### src/rtl/dp_pkg.sv
// Shared definitions for the multicycle ARM-subset datapath: instruction
// phases, ALU operation codes, immediate formats and NZCV flag positions.
package dp_pkg;

   typedef enum logic [2:0] {
      FETCH     = 3'd0,
      DECODE    = 3'd1,
      EXECUTE   = 3'd2,
      MEM       = 3'd3,
      WRITEBACK = 3'd4,
      ERROR     = 3'd5
   } phase_t;

   localparam logic [2:0] ALU_ADD = 3'b000;
   localparam logic [2:0] ALU_SUB = 3'b001;
   localparam logic [2:0] ALU_AND = 3'b010;
   localparam logic [2:0] ALU_ORR = 3'b011;
   localparam logic [2:0] ALU_EOR = 3'b100;
   localparam logic [2:0] ALU_MOV = 3'b101;
   localparam logic [2:0] ALU_CMP = 3'b110;
   localparam logic [2:0] ALU_RSV = 3'b111;

   localparam logic [1:0] IMM_8    = 2'b00;
   localparam logic [1:0] IMM_12   = 2'b01;
   localparam logic [1:0] IMM_BR   = 2'b10;
   localparam logic [1:0] IMM_ZERO = 2'b11;

   localparam int FLAG_N = 3;
   localparam int FLAG_Z = 2;
   localparam int FLAG_C = 1;
   localparam int FLAG_V = 0;

   localparam logic [3:0] R15 = 4'd15;

endpackage

### src/rtl/multicycle_datapath_alu.sv
// mc_alu: combinational DATA_W-wide ALU producing a result and NZCV flags.
// Carry follows the ARM convention: for subtraction C=1 means no borrow.
module mc_alu
   import dp_pkg::*;
#(
   parameter int DATA_W = 32
) (
   input  logic [DATA_W-1:0] a,
   input  logic [DATA_W-1:0] b,
   input  logic [2:0]        op,
   output logic [DATA_W-1:0] result,
   output logic [3:0]        flags
);

   localparam int MSB = DATA_W - 1;

   logic [DATA_W:0] sum;
   logic [DATA_W:0] diff;
   logic            carry;
   logic            overflow;

   assign sum  = {1'b0, a} + {1'b0, b};
   assign diff = {1'b0, a} + {1'b0, ~b} + {{DATA_W{1'b0}}, 1'b1};

   // Select the operation result; C and V only carry meaning for add/subtract
   always_comb begin
      result   = '0;
      carry    = 1'b0;
      overflow = 1'b0;
      case (op)
         ALU_ADD: begin
            result   = sum[DATA_W-1:0];
            carry    = sum[DATA_W];
            overflow = (a[MSB] == b[MSB]) && (sum[MSB] != a[MSB]);
         end
         ALU_SUB, ALU_CMP: begin
            result   = diff[DATA_W-1:0];
            carry    = diff[DATA_W];
            overflow = (a[MSB] != b[MSB]) && (diff[MSB] != a[MSB]);
         end
         ALU_AND: result = a & b;
         ALU_ORR: result = a | b;
         ALU_EOR: result = a ^ b;
         ALU_MOV: result = b;
         default: result = '0;
      endcase
   end

   // Pack the NZCV nibble from the selected result
   always_comb begin
      flags         = '0;
      flags[FLAG_N] = result[MSB];
      flags[FLAG_Z] = (result == '0);
      flags[FLAG_C] = carry;
      flags[FLAG_V] = overflow;
   end

endmodule

### src/rtl/multicycle_datapath.sv
// multicycle_datapath: ARM-subset datapath sequenced through FETCH, DECODE,
// EXECUTE, MEM and WRITEBACK over one shared valid/ready memory port.
// Optional feature macro: MEM_TIMEOUT_EN (memory wait watchdog -> ERROR).
module multicycle_datapath
   import dp_pkg::*;
#(
   parameter int              DATA_W      = 32,
   parameter int              PC_W        = 16,
   parameter logic [PC_W-1:0] PC_RESET    = '0,
   parameter int              TIMEOUT_CYC = 64
) (
   input  logic              clk,
   input  logic              rst,
   input  logic              MemtoReg,
   input  logic              ALUSrc,
   input  logic              MemWrite,
   input  logic              RegWrite,
   input  logic              PCSrc,
   input  logic [1:0]        ImmSrc,
   input  logic [1:0]        RegSrc,
   input  logic [2:0]        ALUControl,
   input  logic              MemReady,
   input  logic [DATA_W-1:0] ReadData,
   output logic              MemReq,
   output logic [PC_W-1:0]   MemAddr,
   output logic              MemWE,
   output logic [DATA_W-1:0] WriteData,
   output logic [31:0]       Instr,
   output logic [3:0]        ALUFlags,
   output logic [PC_W-1:0]   PC,
   output logic              InstrDone,
   output logic              Error
);

   phase_t            state;
   logic [DATA_W-1:0] regs [16];
   logic [DATA_W-1:0] a_reg;
   logic [DATA_W-1:0] b_reg;
   logic [DATA_W-1:0] alu_out;
   logic [DATA_W-1:0] data_reg;

   logic [3:0]        ra1;
   logic [3:0]        ra2;
   logic [3:0]        rd;
   logic [PC_W-1:0]   pc_plus4;
   logic [DATA_W-1:0] r15_val;
   logic [DATA_W-1:0] rd1;
   logic [DATA_W-1:0] rd2;
   logic [DATA_W-1:0] ext_imm;
   logic [DATA_W-1:0] src_b;
   logic [DATA_W-1:0] alu_result;
   logic [3:0]        alu_flags;
   logic [DATA_W-1:0] result;
   logic [PC_W-1:0]   branch_pc;

   // Register read: R15 is not stored, it reads as the already-incremented
   // PC plus 4, i.e. the current instruction address plus 8
   assign ra1      = RegSrc[0] ? R15 : Instr[19:16];
   assign ra2      = RegSrc[1] ? Instr[15:12] : Instr[3:0];
   assign rd       = Instr[15:12];
   assign pc_plus4 = PC + PC_W'(4);
   assign r15_val  = DATA_W'(pc_plus4);
   assign rd1      = (ra1 == R15) ? r15_val : regs[ra1];
   assign rd2      = (ra2 == R15) ? r15_val : regs[ra2];

   // Immediate extension; the branch form is a signed word offset
   always_comb begin
      ext_imm = '0;
      case (ImmSrc)
         IMM_8:   ext_imm = DATA_W'(Instr[7:0]);
         IMM_12:  ext_imm = DATA_W'(Instr[11:0]);
         IMM_BR:  ext_imm = DATA_W'($signed(Instr[23:0])) << 2;
         default: ext_imm = '0;
      endcase
   end

   assign src_b = ALUSrc ? ext_imm : b_reg;

   mc_alu #(
      .DATA_W (DATA_W)
   ) u_alu (
      .a      (a_reg),
      .b      (src_b),
      .op     (ALUControl),
      .result (alu_result),
      .flags  (alu_flags)
   );

   assign result    = MemtoReg ? data_reg : alu_out;
   assign branch_pc = {result[PC_W-1:2], 2'b00};

   // Memory port and retire pulse decode straight from the phase register,
   // so they change only on clock edges and an address never moves mid-wait
   assign MemReq    = (state == FETCH) || (state == MEM);
   assign MemAddr   = (state == MEM) ? alu_out[PC_W-1:0] : PC;
   assign MemWE     = (state == MEM) && MemWrite;
   assign WriteData = b_reg;
   assign InstrDone = (state == WRITEBACK);

`ifdef MEM_TIMEOUT_EN
   localparam int CNT_W = $clog2(TIMEOUT_CYC + 1);

   logic [CNT_W-1:0] wait_cnt;
   logic             err_reg;
   logic             timed_out;

   assign timed_out = (wait_cnt == CNT_W'(TIMEOUT_CYC - 1));
   assign Error     = err_reg;
`else
   assign Error = 1'b0;
`endif

   // Phase FSM with all architectural state; reset abandons any request
   always_ff @(posedge clk) begin
      if (rst) begin
         state    <= FETCH;
         PC       <= PC_RESET;
         Instr    <= '0;
         a_reg    <= '0;
         b_reg    <= '0;
         alu_out  <= '0;
         data_reg <= '0;
         ALUFlags <= '0;
         for (int i = 0; i < 16; i++) begin
            regs[i] <= '0;
         end
`ifdef MEM_TIMEOUT_EN
         wait_cnt <= '0;
         err_reg  <= 1'b0;
`endif
      end else begin
         case (state)
            FETCH: begin
               if (MemReady) begin
                  Instr <= ReadData[31:0];
                  PC    <= pc_plus4;
                  state <= DECODE;
               end
`ifdef MEM_TIMEOUT_EN
               else if (timed_out) begin
                  state   <= ERROR;
                  err_reg <= 1'b1;
               end else begin
                  wait_cnt <= wait_cnt + 1'b1;
               end
`endif
            end
            DECODE: begin
               a_reg <= rd1;
               b_reg <= rd2;
               state <= EXECUTE;
            end
            EXECUTE: begin
               alu_out  <= alu_result;
               ALUFlags <= alu_flags;
               if (MemWrite || MemtoReg) begin
                  state <= MEM;
`ifdef MEM_TIMEOUT_EN
                  wait_cnt <= '0;
`endif
               end else begin
                  state <= WRITEBACK;
               end
            end
            MEM: begin
               if (MemReady) begin
                  if (MemtoReg) begin
                     data_reg <= ReadData;
                  end
                  state <= WRITEBACK;
               end
`ifdef MEM_TIMEOUT_EN
               else if (timed_out) begin
                  state   <= ERROR;
                  err_reg <= 1'b1;
               end else begin
                  wait_cnt <= wait_cnt + 1'b1;
               end
`endif
            end
            WRITEBACK: begin
               if (RegWrite && (rd != R15)) begin
                  regs[rd] <= result;
               end
               if (PCSrc) begin
                  PC <= branch_pc;
               end
               state <= FETCH;
`ifdef MEM_TIMEOUT_EN
               wait_cnt <= '0;
`endif
            end
            ERROR: begin
               state <= ERROR;
            end
            default: begin
               state <= FETCH;
            end
         endcase
      end
   end

endmodule

### config.mk
export PLATFORM = ihp-sg13g2
export DESIGN_NAME = multicycle_datapath
export DESIGN_NICKNAME = d
export VERILOG_FILES = /design/src/rtl/dp_pkg.sv /design/src/rtl/multicycle_datapath_alu.sv /design/src/rtl/multicycle_datapath.sv
export SDC_FILE = /design/constraint.sdc
export NUM_CORES = 2
export LEC_CHECK = 0
export ABC_AREA = 0
export BUFFER_PORTS_ARGS = -buffer_cell sg13g2_buf_4
export CAP_MARGIN = 20
export CORE_MARGIN = 20
export CORE_UTILIZATION = 60
export CTS_BUF_LIST = sg13g2_buf_4
export DETAILED_ROUTE_END_ITERATION = 10
export GPL_ROUTABILITY_DRIVEN = 1
export PLACE_DENSITY = 0.78
export SETUP_SLACK_MARGIN = 0.3
export SLEW_MARGIN = 20
export SYNTH_ARGS = -nofsm -noshare
export SYNTH_HDL_FRONTEND = slang
export SYNTH_HIERARCHICAL = 1
export SYNTH_SLANG_ARGS = --single-unit
export TNS_END_PERCENT = 10
### constraint.sdc
create_clock -name clk -period 11.65 [get_ports clk]
set_input_delay 2.33 -clock clk [delete_from_list [all_inputs] [get_ports clk]]
set_output_delay 2.33 -clock clk [all_outputs]
set_load 0.02 [all_outputs]
### ihp-sg13g2_excerpts/config.mk
# From ihp-sg13g2/config.mk (excerpt)
# The design's config.mk overrides what is set with ?=.
export DONT_USE_CELLS += \
sg13g2_lgcp_1 \
sg13g2_sighold \
sg13g2_slgcp_1 \
sg13g2_dfrbp_2
export MIN_ROUTING_LAYER    ?= Metal2
export MAX_ROUTING_LAYER    ?= Metal5
### ihp-sg13g2_excerpts/tech.lef
# From ihp-sg13g2/lef/sg13g2_tech.lef (excerpt)
LAYER Metal2
  TYPE ROUTING ;
  DIRECTION VERTICAL ;
  PITCH 0.48 ;
  WIDTH 0.20 ;
END Metal2
LAYER Metal3
  TYPE ROUTING ;
  DIRECTION HORIZONTAL ;
  PITCH 0.42 ;
  WIDTH 0.20 ;
END Metal3
LAYER Metal4
  TYPE ROUTING ;
  DIRECTION VERTICAL ;
  PITCH 0.48 ;
  WIDTH 0.20 ;
END Metal4
LAYER Metal5
  TYPE ROUTING ;
  DIRECTION HORIZONTAL ;
  PITCH 0.42 ;
  WIDTH 0.20 ;
END Metal5
# From ihp-sg13g2/lef/sg13g2_stdcell.lef (excerpt)
SITE CoreSite
  CLASS CORE ;
  SIZE 0.48 BY 3.78 ;
END CoreSite
### ihp-sg13g2_excerpts/setRC.tcl
# From ihp-sg13g2/setRC.tcl (excerpt)
# kohm/um and pF/um, for estimates until the routed wires are extracted.
set_layer_rc -layer Metal2 -resistance 2.53519E-03 -capacitance 1.69121E-04
set_layer_rc -layer Metal3 -resistance 1.54329E-03 -capacitance 1.82832E-04
set_layer_rc -layer Metal4 -resistance 6.31424E-04 -capacitance 1.66454E-04
set_layer_rc -layer Metal5 -resistance 6.84051E-04 -capacitance 8.57431E-05
set_wire_rc -signal -resistance 2.07259E-03 -capacitance 1.73072E-04
set_wire_rc -clock -resistance 2.48603E-03 -capacitance 1.44812E-04
### ihp-sg13g2_excerpts/cells.lib
/* An excerpt, not the whole library; the values are those that the flow read. Cells: for some kinds
   of gate, the type with the most total area after synthesis. It also covers part of the worst
   setup path after layout. Some of that path's arcs have their delay table, with only the index
   points near the path's slews and loads. Where several tables fit an arc's edges, the slowest sets
   its delay; tables that set no delay on this path are left out. Further tables are examples, with
   their first few index points only. Everything else is left out. */
/* ihp-sg13g2/lib/sg13g2_stdcell_typ_1p20V_25C.lib */
library (sg13g2_stdcell_typ_1p20V_25C) {
  delay_model : table_lookup;
  capacitive_load_unit (1,pf);
  leakage_power_unit : "1pW";
  time_unit : "1ns";
  voltage_unit : "1V";
  nom_temperature : 25;
  nom_voltage : 1.2;
  operating_conditions (sg13g2_stdcell_typ_1p20V_25C) {
    process : 1;
    temperature : 25;
    voltage : 1.2;
  }
  lu_table_template (TIMING_DELAY_7x7ds1) {
    variable_1 : input_net_transition;
    variable_2 : total_output_net_capacitance;
  }
  power_lut_template (passive_POWER_7x1ds1) {
    variable_1 : input_transition_time;
  }
  cell (sg13g2_a21oi_1) {
    area : 9.072;
    cell_leakage_power : 114.477;
    pin (Y) {
      direction : "output";
      function : "!((A1*A2)+B1)";
      max_capacitance : 0.3;
    }
    pin (A1) {
      direction : "input";
      capacitance : 0.00301392;
    }
    pin (A2) {
      direction : "input";
      capacitance : 0.00304949;
    }
    pin (B1) {
      direction : "input";
      capacitance : 0.00287829;
    }
  }
  cell (sg13g2_a22oi_1) {
    area : 10.8486;
    pin (Y) {
      direction : "output";
      function : "!((A1*A2)+(B1*B2))";
      max_capacitance : 0.3;
      timing () {
        related_pin : "A2";
        timing_sense : negative_unate;
        timing_type : combinational;
        when : "(A1 * B1)";
        cell_rise (TIMING_DELAY_7x7ds1) {
          index_1 ("0.0186, 0.0966");
          index_2 ("0.0234, 0.039, 0.0648");
          values ( \
            "0.19217, 0.281642, 0.430346", \
            "0.225951, 0.315976, 0.46448" \
          );
        }
      }
    }
    pin (A1) {
      direction : "input";
      capacitance : 0.00310361;
    }
    pin (A2) {
      direction : "input";
      capacitance : 0.00309569;
    }
    pin (B1) {
      direction : "input";
      capacitance : 0.00303787;
    }
    pin (B2) {
      direction : "input";
      capacitance : 0.00301539;
    }
  }
  cell (sg13g2_buf_1) {
    area : 7.2576;
    pin (X) {
      direction : "output";
      function : "A";
      max_capacitance : 0.3;
      timing () {
        related_pin : "A";
        timing_sense : positive_unate;
        timing_type : combinational;
        cell_rise (TIMING_DELAY_7x7ds1) {
          index_1 ("0.0186, 0.0966, 0.174");
          index_2 ("0.0234, 0.039, 0.0648");
          values ( \
            "0.115315, 0.158891, 0.230819", \
            "0.149228, 0.192875, 0.26469", \
            "0.170779, 0.214343, 0.286279" \
          );
        }
      }
    }
    pin (A) {
      direction : "input";
      capacitance : 0.00226339;
    }
  }
  cell (sg13g2_dfrbpq_1) {
    area : 48.9888;
    cell_leakage_power : 510.516;
    pin (Q) {
      direction : "output";
      function : "IQ";
      max_capacitance : 0.3;
    }
    pin (CLK) {
      direction : "input";
      capacitance : 0.00276968;
      internal_power () {
        rise_power (passive_POWER_7x1ds1) {
          index_1 ("0.0186, 0.0966");
          values ( \
            "0.0110468, 0.0106605" \
          );
        }
      }
    }
    pin (D) {
      direction : "input";
      capacitance : 0.00141962;
    }
    pin (RESET_B) {
      direction : "input";
      capacitance : 0.00508666;
    }
    ff (IQ,IQN) {
      clear : "RESET_B'";
      clocked_on : "CLK";
      next_state : "D";
    }
  }
  cell (sg13g2_mux2_2) {
    area : 19.9584;
    pin (X) {
      direction : "output";
      function : "(!S*A0)+(S*A1)";
      max_capacitance : 0.6;
      timing () {
        related_pin : "S";
        timing_sense : negative_unate;
        timing_type : combinational;
        when : "(A0 * !A1)";
        cell_fall (TIMING_DELAY_7x7ds1) {
          index_1 ("0.174, 0.3294, 0.6408");
          index_2 ("0.001, 0.0468");
          values ( \
            "0.214624, 0.293276", \
            "0.245266, 0.323874", \
            "0.28999, 0.36845" \
          );
        }
      }
    }
    pin (A0) {
      direction : "input";
      capacitance : 0.00277208;
    }
    pin (A1) {
      direction : "input";
      capacitance : 0.00287527;
    }
    pin (S) {
      direction : "input";
      capacitance : 0.00504218;
    }
  }
  cell (sg13g2_nand3_1) {
    area : 9.072;
    cell_leakage_power : 87.1848;
    pin (Y) {
      direction : "output";
      function : "!(A*B*C)";
      max_capacitance : 0.3;
    }
    pin (A) {
      direction : "input";
      capacitance : 0.00287977;
    }
    pin (B) {
      direction : "input";
      capacitance : 0.00300949;
    }
    pin (C) {
      direction : "input";
      capacitance : 0.00297917;
    }
  }
  cell (sg13g2_nand4_1) {
    area : 10.8864;
    pin (Y) {
      direction : "output";
      function : "!(A*B*C*D)";
      max_capacitance : 0.3;
      timing () {
        related_pin : "A";
        timing_sense : negative_unate;
        timing_type : combinational;
        cell_fall (TIMING_DELAY_7x7ds1) {
          index_1 ("0.174, 0.3294");
          index_2 ("0.001, 0.0234");
          values ( \
            "0.101703, 0.302745", \
            "0.128065, 0.362824" \
          );
        }
      }
    }
    pin (A) {
      direction : "input";
      capacitance : 0.00287103;
    }
    pin (B) {
      direction : "input";
      capacitance : 0.00301034;
    }
    pin (C) {
      direction : "input";
      capacitance : 0.00302907;
    }
    pin (D) {
      direction : "input";
      capacitance : 0.00299934;
    }
  }
  cell (sg13g2_nor4_2) {
    area : 21.7728;
    pin (Y) {
      direction : "output";
      function : "!(A+B+C+D)";
      max_capacitance : 0.6;
      timing () {
        related_pin : "C";
        timing_sense : negative_unate;
        timing_type : combinational;
        cell_fall (TIMING_DELAY_7x7ds1) {
          index_1 ("0.3294, 0.6408, 1.263");
          index_2 ("0.001, 0.0468, 0.078");
          values ( \
            "0.0937531, 0.218597, 0.27262", \
            "0.120818, 0.298236, 0.372583", \
            "0.151237, 0.408192, 0.514596" \
          );
        }
      }
    }
    pin (A) {
      direction : "input";
      capacitance : 0.00575888;
    }
    pin (B) {
      direction : "input";
      capacitance : 0.00571716;
    }
    pin (C) {
      direction : "input";
      capacitance : 0.00567206;
    }
    pin (D) {
      direction : "input";
      capacitance : 0.00553397;
    }
  }
  cell (sg13g2_o21ai_1) {
    area : 9.072;
    cell_leakage_power : 126.64;
    pin (Y) {
      direction : "output";
      function : "!((A1+A2)*B1)";
      max_capacitance : 0.3;
      timing () {
        related_pin : "B1";
        timing_sense : negative_unate;
        timing_type : combinational;
        when : "(!A1 * A2)";
        cell_rise (TIMING_DELAY_7x7ds1) {
          index_1 ("0.0186, 0.0966, 0.174");
          index_2 ("0.001, 0.0234");
          values ( \
            "0.0262113, 0.103863", \
            "0.049992, 0.147256", \
            "0.0625123, 0.18345" \
          );
        }
      }
    }
    pin (A1) {
      direction : "input";
      capacitance : 0.00337155;
    }
    pin (A2) {
      direction : "input";
      capacitance : 0.0033406;
    }
    pin (B1) {
      direction : "input";
      capacitance : 0.00320963;
    }
  }
  cell (sg13g2_or4_1) {
    area : 14.5152;
    pin (X) {
      direction : "output";
      function : "(A+B+C+D)";
      max_capacitance : 0.3;
      timing () {
        related_pin : "C";
        timing_sense : positive_unate;
        timing_type : combinational;
        cell_fall (TIMING_DELAY_7x7ds1) {
          index_1 ("0.0186, 0.0966, 0.174");
          index_2 ("0.001, 0.0234");
          values ( \
            "0.166238, 0.252877", \
            "0.191865, 0.279143", \
            "0.213231, 0.301363" \
          );
        }
      }
    }
    pin (A) {
      direction : "input";
      capacitance : 0.00258785;
    }
    pin (B) {
      direction : "input";
      capacitance : 0.00249715;
    }
    pin (C) {
      direction : "input";
      capacitance : 0.00246439;
    }
    pin (D) {
      direction : "input";
      capacitance : 0.00238229;
    }
  }
}
Cells and area after synthesis, for the excerpt's cell types
Instances and area: dfrbpq_1 (number 661, area of all instances 32381.6 um^2); o21ai_1 (number 997, area of all instances 9044.8 um^2); nand3_1 (number 576, area of all instances 5225.5 um^2); a21oi_1 (number 507, area of all instances 4599.5 um^2); buf_1 (number 303, area of all instances 2199.1 um^2); a22oi_1 (number 151, area of all instances 1638.1 um^2); nand4_1 (number 43, area of all instances 468.1 um^2); or4_1 (number 12, area of all instances 174.2 um^2); nor4_2 (number 6, area of all instances 130.6 um^2); mux2_2 (number 4, area of all instances 79.8 um^2); types not in the excerpt (36) (number 2759, area of all instances 29785.2 um^2); total (number 6019, area of all instances 85726.5 um^2).

Cell delays on the worst setup path of the routed design
With extracted wires. A load is pins plus wire; the timer also models wire resistance, so a delay can differ from the table's value at that load.

Kind: input to register. Arrival at the input port: 2.3300 ns.

Arc by arc: buf_4 (timing arc A to X, edges rise to rise, wire delay to the input 0.0001 ns, input slew 0.0001 ns, fanout 3, load capacitance 0.0225 pF, arc delay 0.0783 ns, output arrival 2.4083 ns); buf_1 (timing arc A to X, edges rise to rise, wire delay to the input 0.0006 ns, input slew 0.0375 ns, fanout 7, load capacitance 0.0292 pF, arc delay 0.1395 ns, output arrival 2.5485 ns); nand3b_1 (timing arc B to Y, edges rise to fall, wire delay to the input 0.0004 ns, input slew 0.1247 ns, fanout 1, load capacitance 0.0037 pF, arc delay 0.1055 ns, output arrival 2.6543 ns); o21ai_1 (timing arc B1 to Y, edges fall to rise, wire delay to the input 0.0000 ns, input slew 0.0936 ns, fanout 1, load capacitance 0.0036 pF, arc delay 0.0605 ns, output arrival 2.7149 ns); mux2_1 (timing arc A1 to X, edges rise to rise, wire delay to the input 0.0000 ns, input slew 0.0899 ns, fanout 7, load capacitance 0.0275 pF, arc delay 0.1900 ns, output arrival 2.9048 ns); buf_1 (timing arc A to X, edges rise to rise, wire delay to the input 0.0002 ns, input slew 0.1212 ns, fanout 8, load capacitance 0.0344 pF, arc delay 0.1865 ns, output arrival 3.0915 ns); nor2b_1 (timing arc A to Y, edges rise to fall, wire delay to the input 0.0002 ns, input slew 0.1459 ns, fanout 3, load capacitance 0.0140 pF, arc delay 0.1034 ns, output arrival 3.1952 ns); a221oi_1 (timing arc B1 to Y, edges fall to rise, wire delay to the input 0.0001 ns, input slew 0.0756 ns, fanout 8, load capacitance 0.0482 pF, arc delay 0.5366 ns, output arrival 3.7319 ns); a21oi_1 (timing arc A2 to Y, edges rise to fall, wire delay to the input 0.0014 ns, input slew 0.6457 ns, fanout 3, load capacitance 0.0224 pF, arc delay 0.3363 ns, output arrival 4.0696 ns); a221oi_1 (timing arc A2 to Y, edges fall to rise, wire delay to the input 0.0007 ns, input slew 0.2436 ns, fanout 3, load capacitance 0.0255 pF, arc delay 0.4101 ns, output arrival 4.4804 ns); nor4_2 (timing arc C to Y, edges rise to fall, wire delay to the input 0.0006 ns, input slew 0.3748 ns, fanout 2, load capacitance 0.0086 pF, arc delay 0.1198 ns, output arrival 4.6009 ns); a22oi_1 (timing arc A2 to Y, edges fall to rise, wire delay to the input 0.0001 ns, input slew 0.0855 ns, fanout 8, load capacitance 0.0554 pF, arc delay 0.4044 ns, output arrival 5.0054 ns); mux2_2 (timing arc S to X, edges rise to fall, wire delay to the input 0.0008 ns, input slew 0.4826 ns, fanout 1, load capacitance 0.0040 pF, arc delay 0.2725 ns, output arrival 5.2787 ns); a221oi_1 (timing arc C1 to Y, edges fall to rise, wire delay to the input 0.0000 ns, input slew 0.0431 ns, fanout 2, load capacitance 0.0101 pF, arc delay 0.1383 ns, output arrival 5.4170 ns); nand4_1 (timing arc A to Y, edges rise to fall, wire delay to the input 0.0002 ns, input slew 0.1947 ns, fanout 1, load capacitance 0.0085 pF, arc delay 0.1739 ns, output arrival 5.5910 ns); nor4_2 (timing arc D to Y, edges fall to rise, wire delay to the input 0.0001 ns, input slew 0.1465 ns, fanout 1, load capacitance 0.0133 pF, arc delay 0.1744 ns, output arrival 5.7655 ns); nand3b_1 (timing arc C to Y, edges rise to fall, wire delay to the input 0.0003 ns, input slew 0.1773 ns, fanout 1, load capacitance 0.0041 pF, arc delay 0.1236 ns, output arrival 5.8894 ns); or4_1 (timing arc C to X, edges fall to fall, wire delay to the input 0.0000 ns, input slew 0.0752 ns, fanout 1, load capacitance 0.0135 pF, arc delay 0.2334 ns, output arrival 6.1228 ns); nor4_2 (timing arc D to Y, edges fall to rise, wire delay to the input 0.0004 ns, input slew 0.0756 ns, fanout 1, load capacitance 0.0034 pF, arc delay 0.0944 ns, output arrival 6.2176 ns); nand2_1 (timing arc A to Y, edges rise to fall, wire delay to the input 0.0000 ns, input slew 0.1096 ns, fanout 1, load capacitance 0.0036 pF, arc delay 0.0687 ns, output arrival 6.2864 ns); a21oi_1 (timing arc A1 to Y, edges fall to rise, wire delay to the input 0.0000 ns, input slew 0.0484 ns, fanout 1, load capacitance 0.0040 pF, arc delay 0.0746 ns, output arrival 6.3609 ns).

Arrival time: 6.3610 ns. Data required time: 12.1518 ns. Setup slack: 5.7908 ns.

==> flow_metrics.tcl <==
set metrics [dict create \
    worstSetupEndpointType "register" \
    diodes 0 \
    cts_hold_buf 0 \
    cts_buffer_depth 4 \
    critPathLaunchType "input port" \
    place_area_sq_um 89500 \
    synthSimpleGateAreaFrac 0.233 \
    leakagePower_nw 3420 \
    path_max_fanout 8 \
    antenna_found_initial 0 \
    dieArea_sq_um 175000 \
    nets 7070 \
    clockRootBuffer "buf_4" \
    required_ns 12.15 \
    regToRegStartpoint "Instr[2]" \
    grt_util_all_layers 0.170 \
    cts.clk_slew.worst_paths_ns 0.05 \
    critPathLaunch "ImmSrc[1]" \
    vias_per_cell 7.03 \
    metal3_length_mm 104 \
    post-dp-hpwl_mm 189 \
    ys_ff_latch 661 \
    largest_reg_flops 480 \
    final.min_clock_period_ns 5.86 \
    finalSetupTns_ns 0 \
    num_vias 49800 \
    final-hold-violation-count 0 \
    synth_comb_area_leader "simple AND/OR/NAND/NOR gates" \
    yosysWarnings 4 \
    postRouteAntennaNets 0 \
    cts_resized 0 \
    grt_pass1_vias 45100 \
    syn_to_final_growth_pct 7.85 \
    core_sq_um 141000 \
    wl_mm 238 \
    slew_headroom 0.679 \
    ys_types 46 \
    fmax_mhz 171 \
    post_synth.cell_area_avg_sq_um 14.2 \
    detailedPlace.worstSlack_ns 5.26 \
    grt_overflow 0 \
    powerDensity_nw_per_um2 55.7 \
    metal2_length_mm 104 \
    final_cells 7088 \
    synth_cells 6019 \
    final-max-slew-violation-count 0 \
    dr.pass1.iters 5 \
    gp_congestion 0.584 \
    io_buffers 147 \
    grt_pass1_wl_mm 346 \
    status "complete, but fails checks" \
    hp-class "register to register" \
    r2r_end "ALUFlags[2]" \
    die_h_um 418 \
    num_rows 99 \
    period_share 0.503 \
    crit_type "input port to register" \
    post-cts-setup-buffer-count 0 \
    htreeDepth 5 \
    worst_ir_drop_vdd_uv 1030 \
    setup_viol 0 \
    worst_slack_ns 5.79 \
    boundaryPins 151 \
    synth_xor_area_frac 0.00830 \
    clock_skew_ns 0.0425 \
    cts_inserted_buffers 170 \
    start_util 0.606 \
    drtIter0Drc 5203 \
    tightest_slew_ns 0.804 \
    synth_ff_type "dfrbpq_1" \
    grt_setup_unrepaired "no" \
    violations "fanout limit" \
    cts_sinks 661 \
    rrSetupSlack_ns 7.06 \
    dp.cells 6851 \
    drcViolationCount 0 \
    synthMuxAreaShare 0.0551 \
    drv_fanout 1 \
    fin_area_sq_um 92500 \
    yosysSeqAreaShare 0.378 \
    wl_per_cell_um 33.6 \
    nWellTaps 0 \
    cap_violations 0 \
    synth_area_sq_um 85700 \
    r2r_cells 19 \
    grt_max_degree 17 \
    clock_latency_ns 0.64 \
    fp.dieW_um 418 \
    synth_compound_area_frac 0.213 \
    top_register "regs" \
    fin_util 0.654 \
    drive_above_1_share 0.0566 \
    crit_path_end "ALUFlags[2]" \
    crit_arrival_ns 6.36 \
    cts_tree "done" \
    metal4_length_mm 28.4 \
]
placed cells by master (no fill, tap or decap), types with 207 or more instances in the layout:
cell / instances
a21oi_1: 507
buf_1: 752
buf_4: 324
dfrbpq_1: 661
inv_1: 207
nand2_1: 565
nand3_1: 576
nor2_1: 424
o21ai_1: 997
tiehi: 661
stage by stage:
step	power [mW]	hold slack, ns
2_1_floorplan	3.72	0.265
3_3_place_gp	3.93	0.276
3_5_place_dp	3.94	0.280
4_1_cts	5.09	0.293
5_1_grt	5.28	0.308
6_report	5.15	0.290
worst max-delay path, stage by stage:
cell and delay (ns):
buf_4 0.08, buf_1 0.14, nand3b_1 0.11, o21ai_1 0.06, mux2_1 0.19, buf_1 0.19, nor2b_1 0.10, a221oi_1 0.54
a21oi_1 0.34, a221oi_1 0.41, nor4_2 0.12, a22oi_1 0.40, mux2_2 0.27, a221oi_1 0.14, nand4_1 0.17, nor4_2 0.17
nand3b_1 0.12, or4_1 0.23, nor4_2 0.09, nand2_1 0.07, a21oi_1 0.07
power by group:
group          internal, mW  switching [mW]
registers              3.10          0.0374
logic                 0.266           0.529
clock network         0.579           0.633
per-layer routing:
metal,part of all wire,GRT usage,vias up
Metal1,-,-,23100
Metal4,0.12,0.0223,187
Metal5,0.0079,0.00138,-
Metal3,0.44,0.270,3589
Metal2,0.44,0.399,23000
worst min-delay path by stage:
stage / slack, ns / depth (start not counted) / from / endpoint
floorplan: 0.27 / 2 / a_reg[11] / a_reg[11]
global placement: 0.28 / 2 / regs[6][26] / regs[6][26]
detailed placement: 0.28 / 2 / regs[5][23] / regs[5][23]
CTS: 0.29 / 2 / regs[5][23] / regs[5][23]
global route: 0.31 / 2 / regs[5][23] / regs[5][23]
finish: 0.29 / 2 / regs[4][19] / regs[4][19]
area by class of cell:
| cell class | instances | area, sq um |
|---|---|---|
| Clock buffer | 177 | 2570 |
| Clock inverter | 60 | 379 |
| Sequential cell | 661 | 32400 |
| Tie cell | 664 | 4820 |
| Fill cell | 7474 | 48900 |
| Inverter | 175 | 992 |
| Multi-Input combinational cell | 4452 | 43700 |
| Timing Repair Buffer | 899 | 7590 |
synth_stat cells, types with 4 or more instances:
cell type / n / area [sq um]
and4_2: 5 / 81.6
nor4_2: 6 / 131
nand2b_1: 141 / 1280
a21oi_1: 507 / 4600
buf_4: 117 / 1700
dfrbpq_1: 661 / 32400
nor2b_1: 156 / 1420
nand3b_1: 30 / 381
nand3_1: 576 / 5230
and3_1: 19 / 241
o21ai_1: 997 / 9040
nand2_1: 565 / 4100
nor2_1: 424 / 3080
buf_1: 303 / 2200
mux2_2: 4 / 79.8
mux2_1: 157 / 2850
nor3_2: 5 / 81.6
buf_8: 112 / 2640
a21oi_2: 9 / 131
inv_1: 170 / 925
xnor2_1: 29 / 421
and2_1: 58 / 526
buf_2: 189 / 1710
a21o_1: 68 / 864
nor2b_2: 4 / 50.8
nand4_1: 43 / 468
nor3_1: 167 / 1520
mux4_1: 47 / 1790
xor2_1: 20 / 290
and4_1: 7 / 102
or3_1: 24 / 305
buf_16: 8 / 363
nor2_2: 6 / 65.3
or4_1: 12 / 174
or2_1: 43 / 390
a221oi_1: 139 / 2020
nand2_2: 4 / 43.5
nor4_1: 23 / 250
a22oi_1: 151 / 1640
cell families after synthesis:
group	after synthesis
muxes	208
AOI/OAI and AO/OA	1871
and+or+nand+nor	2324
xor gates and xnor gates	49
other	2
buffers and inverters	904
DFF	661
No activity file was read; power rests on OpenSTA's default activity.
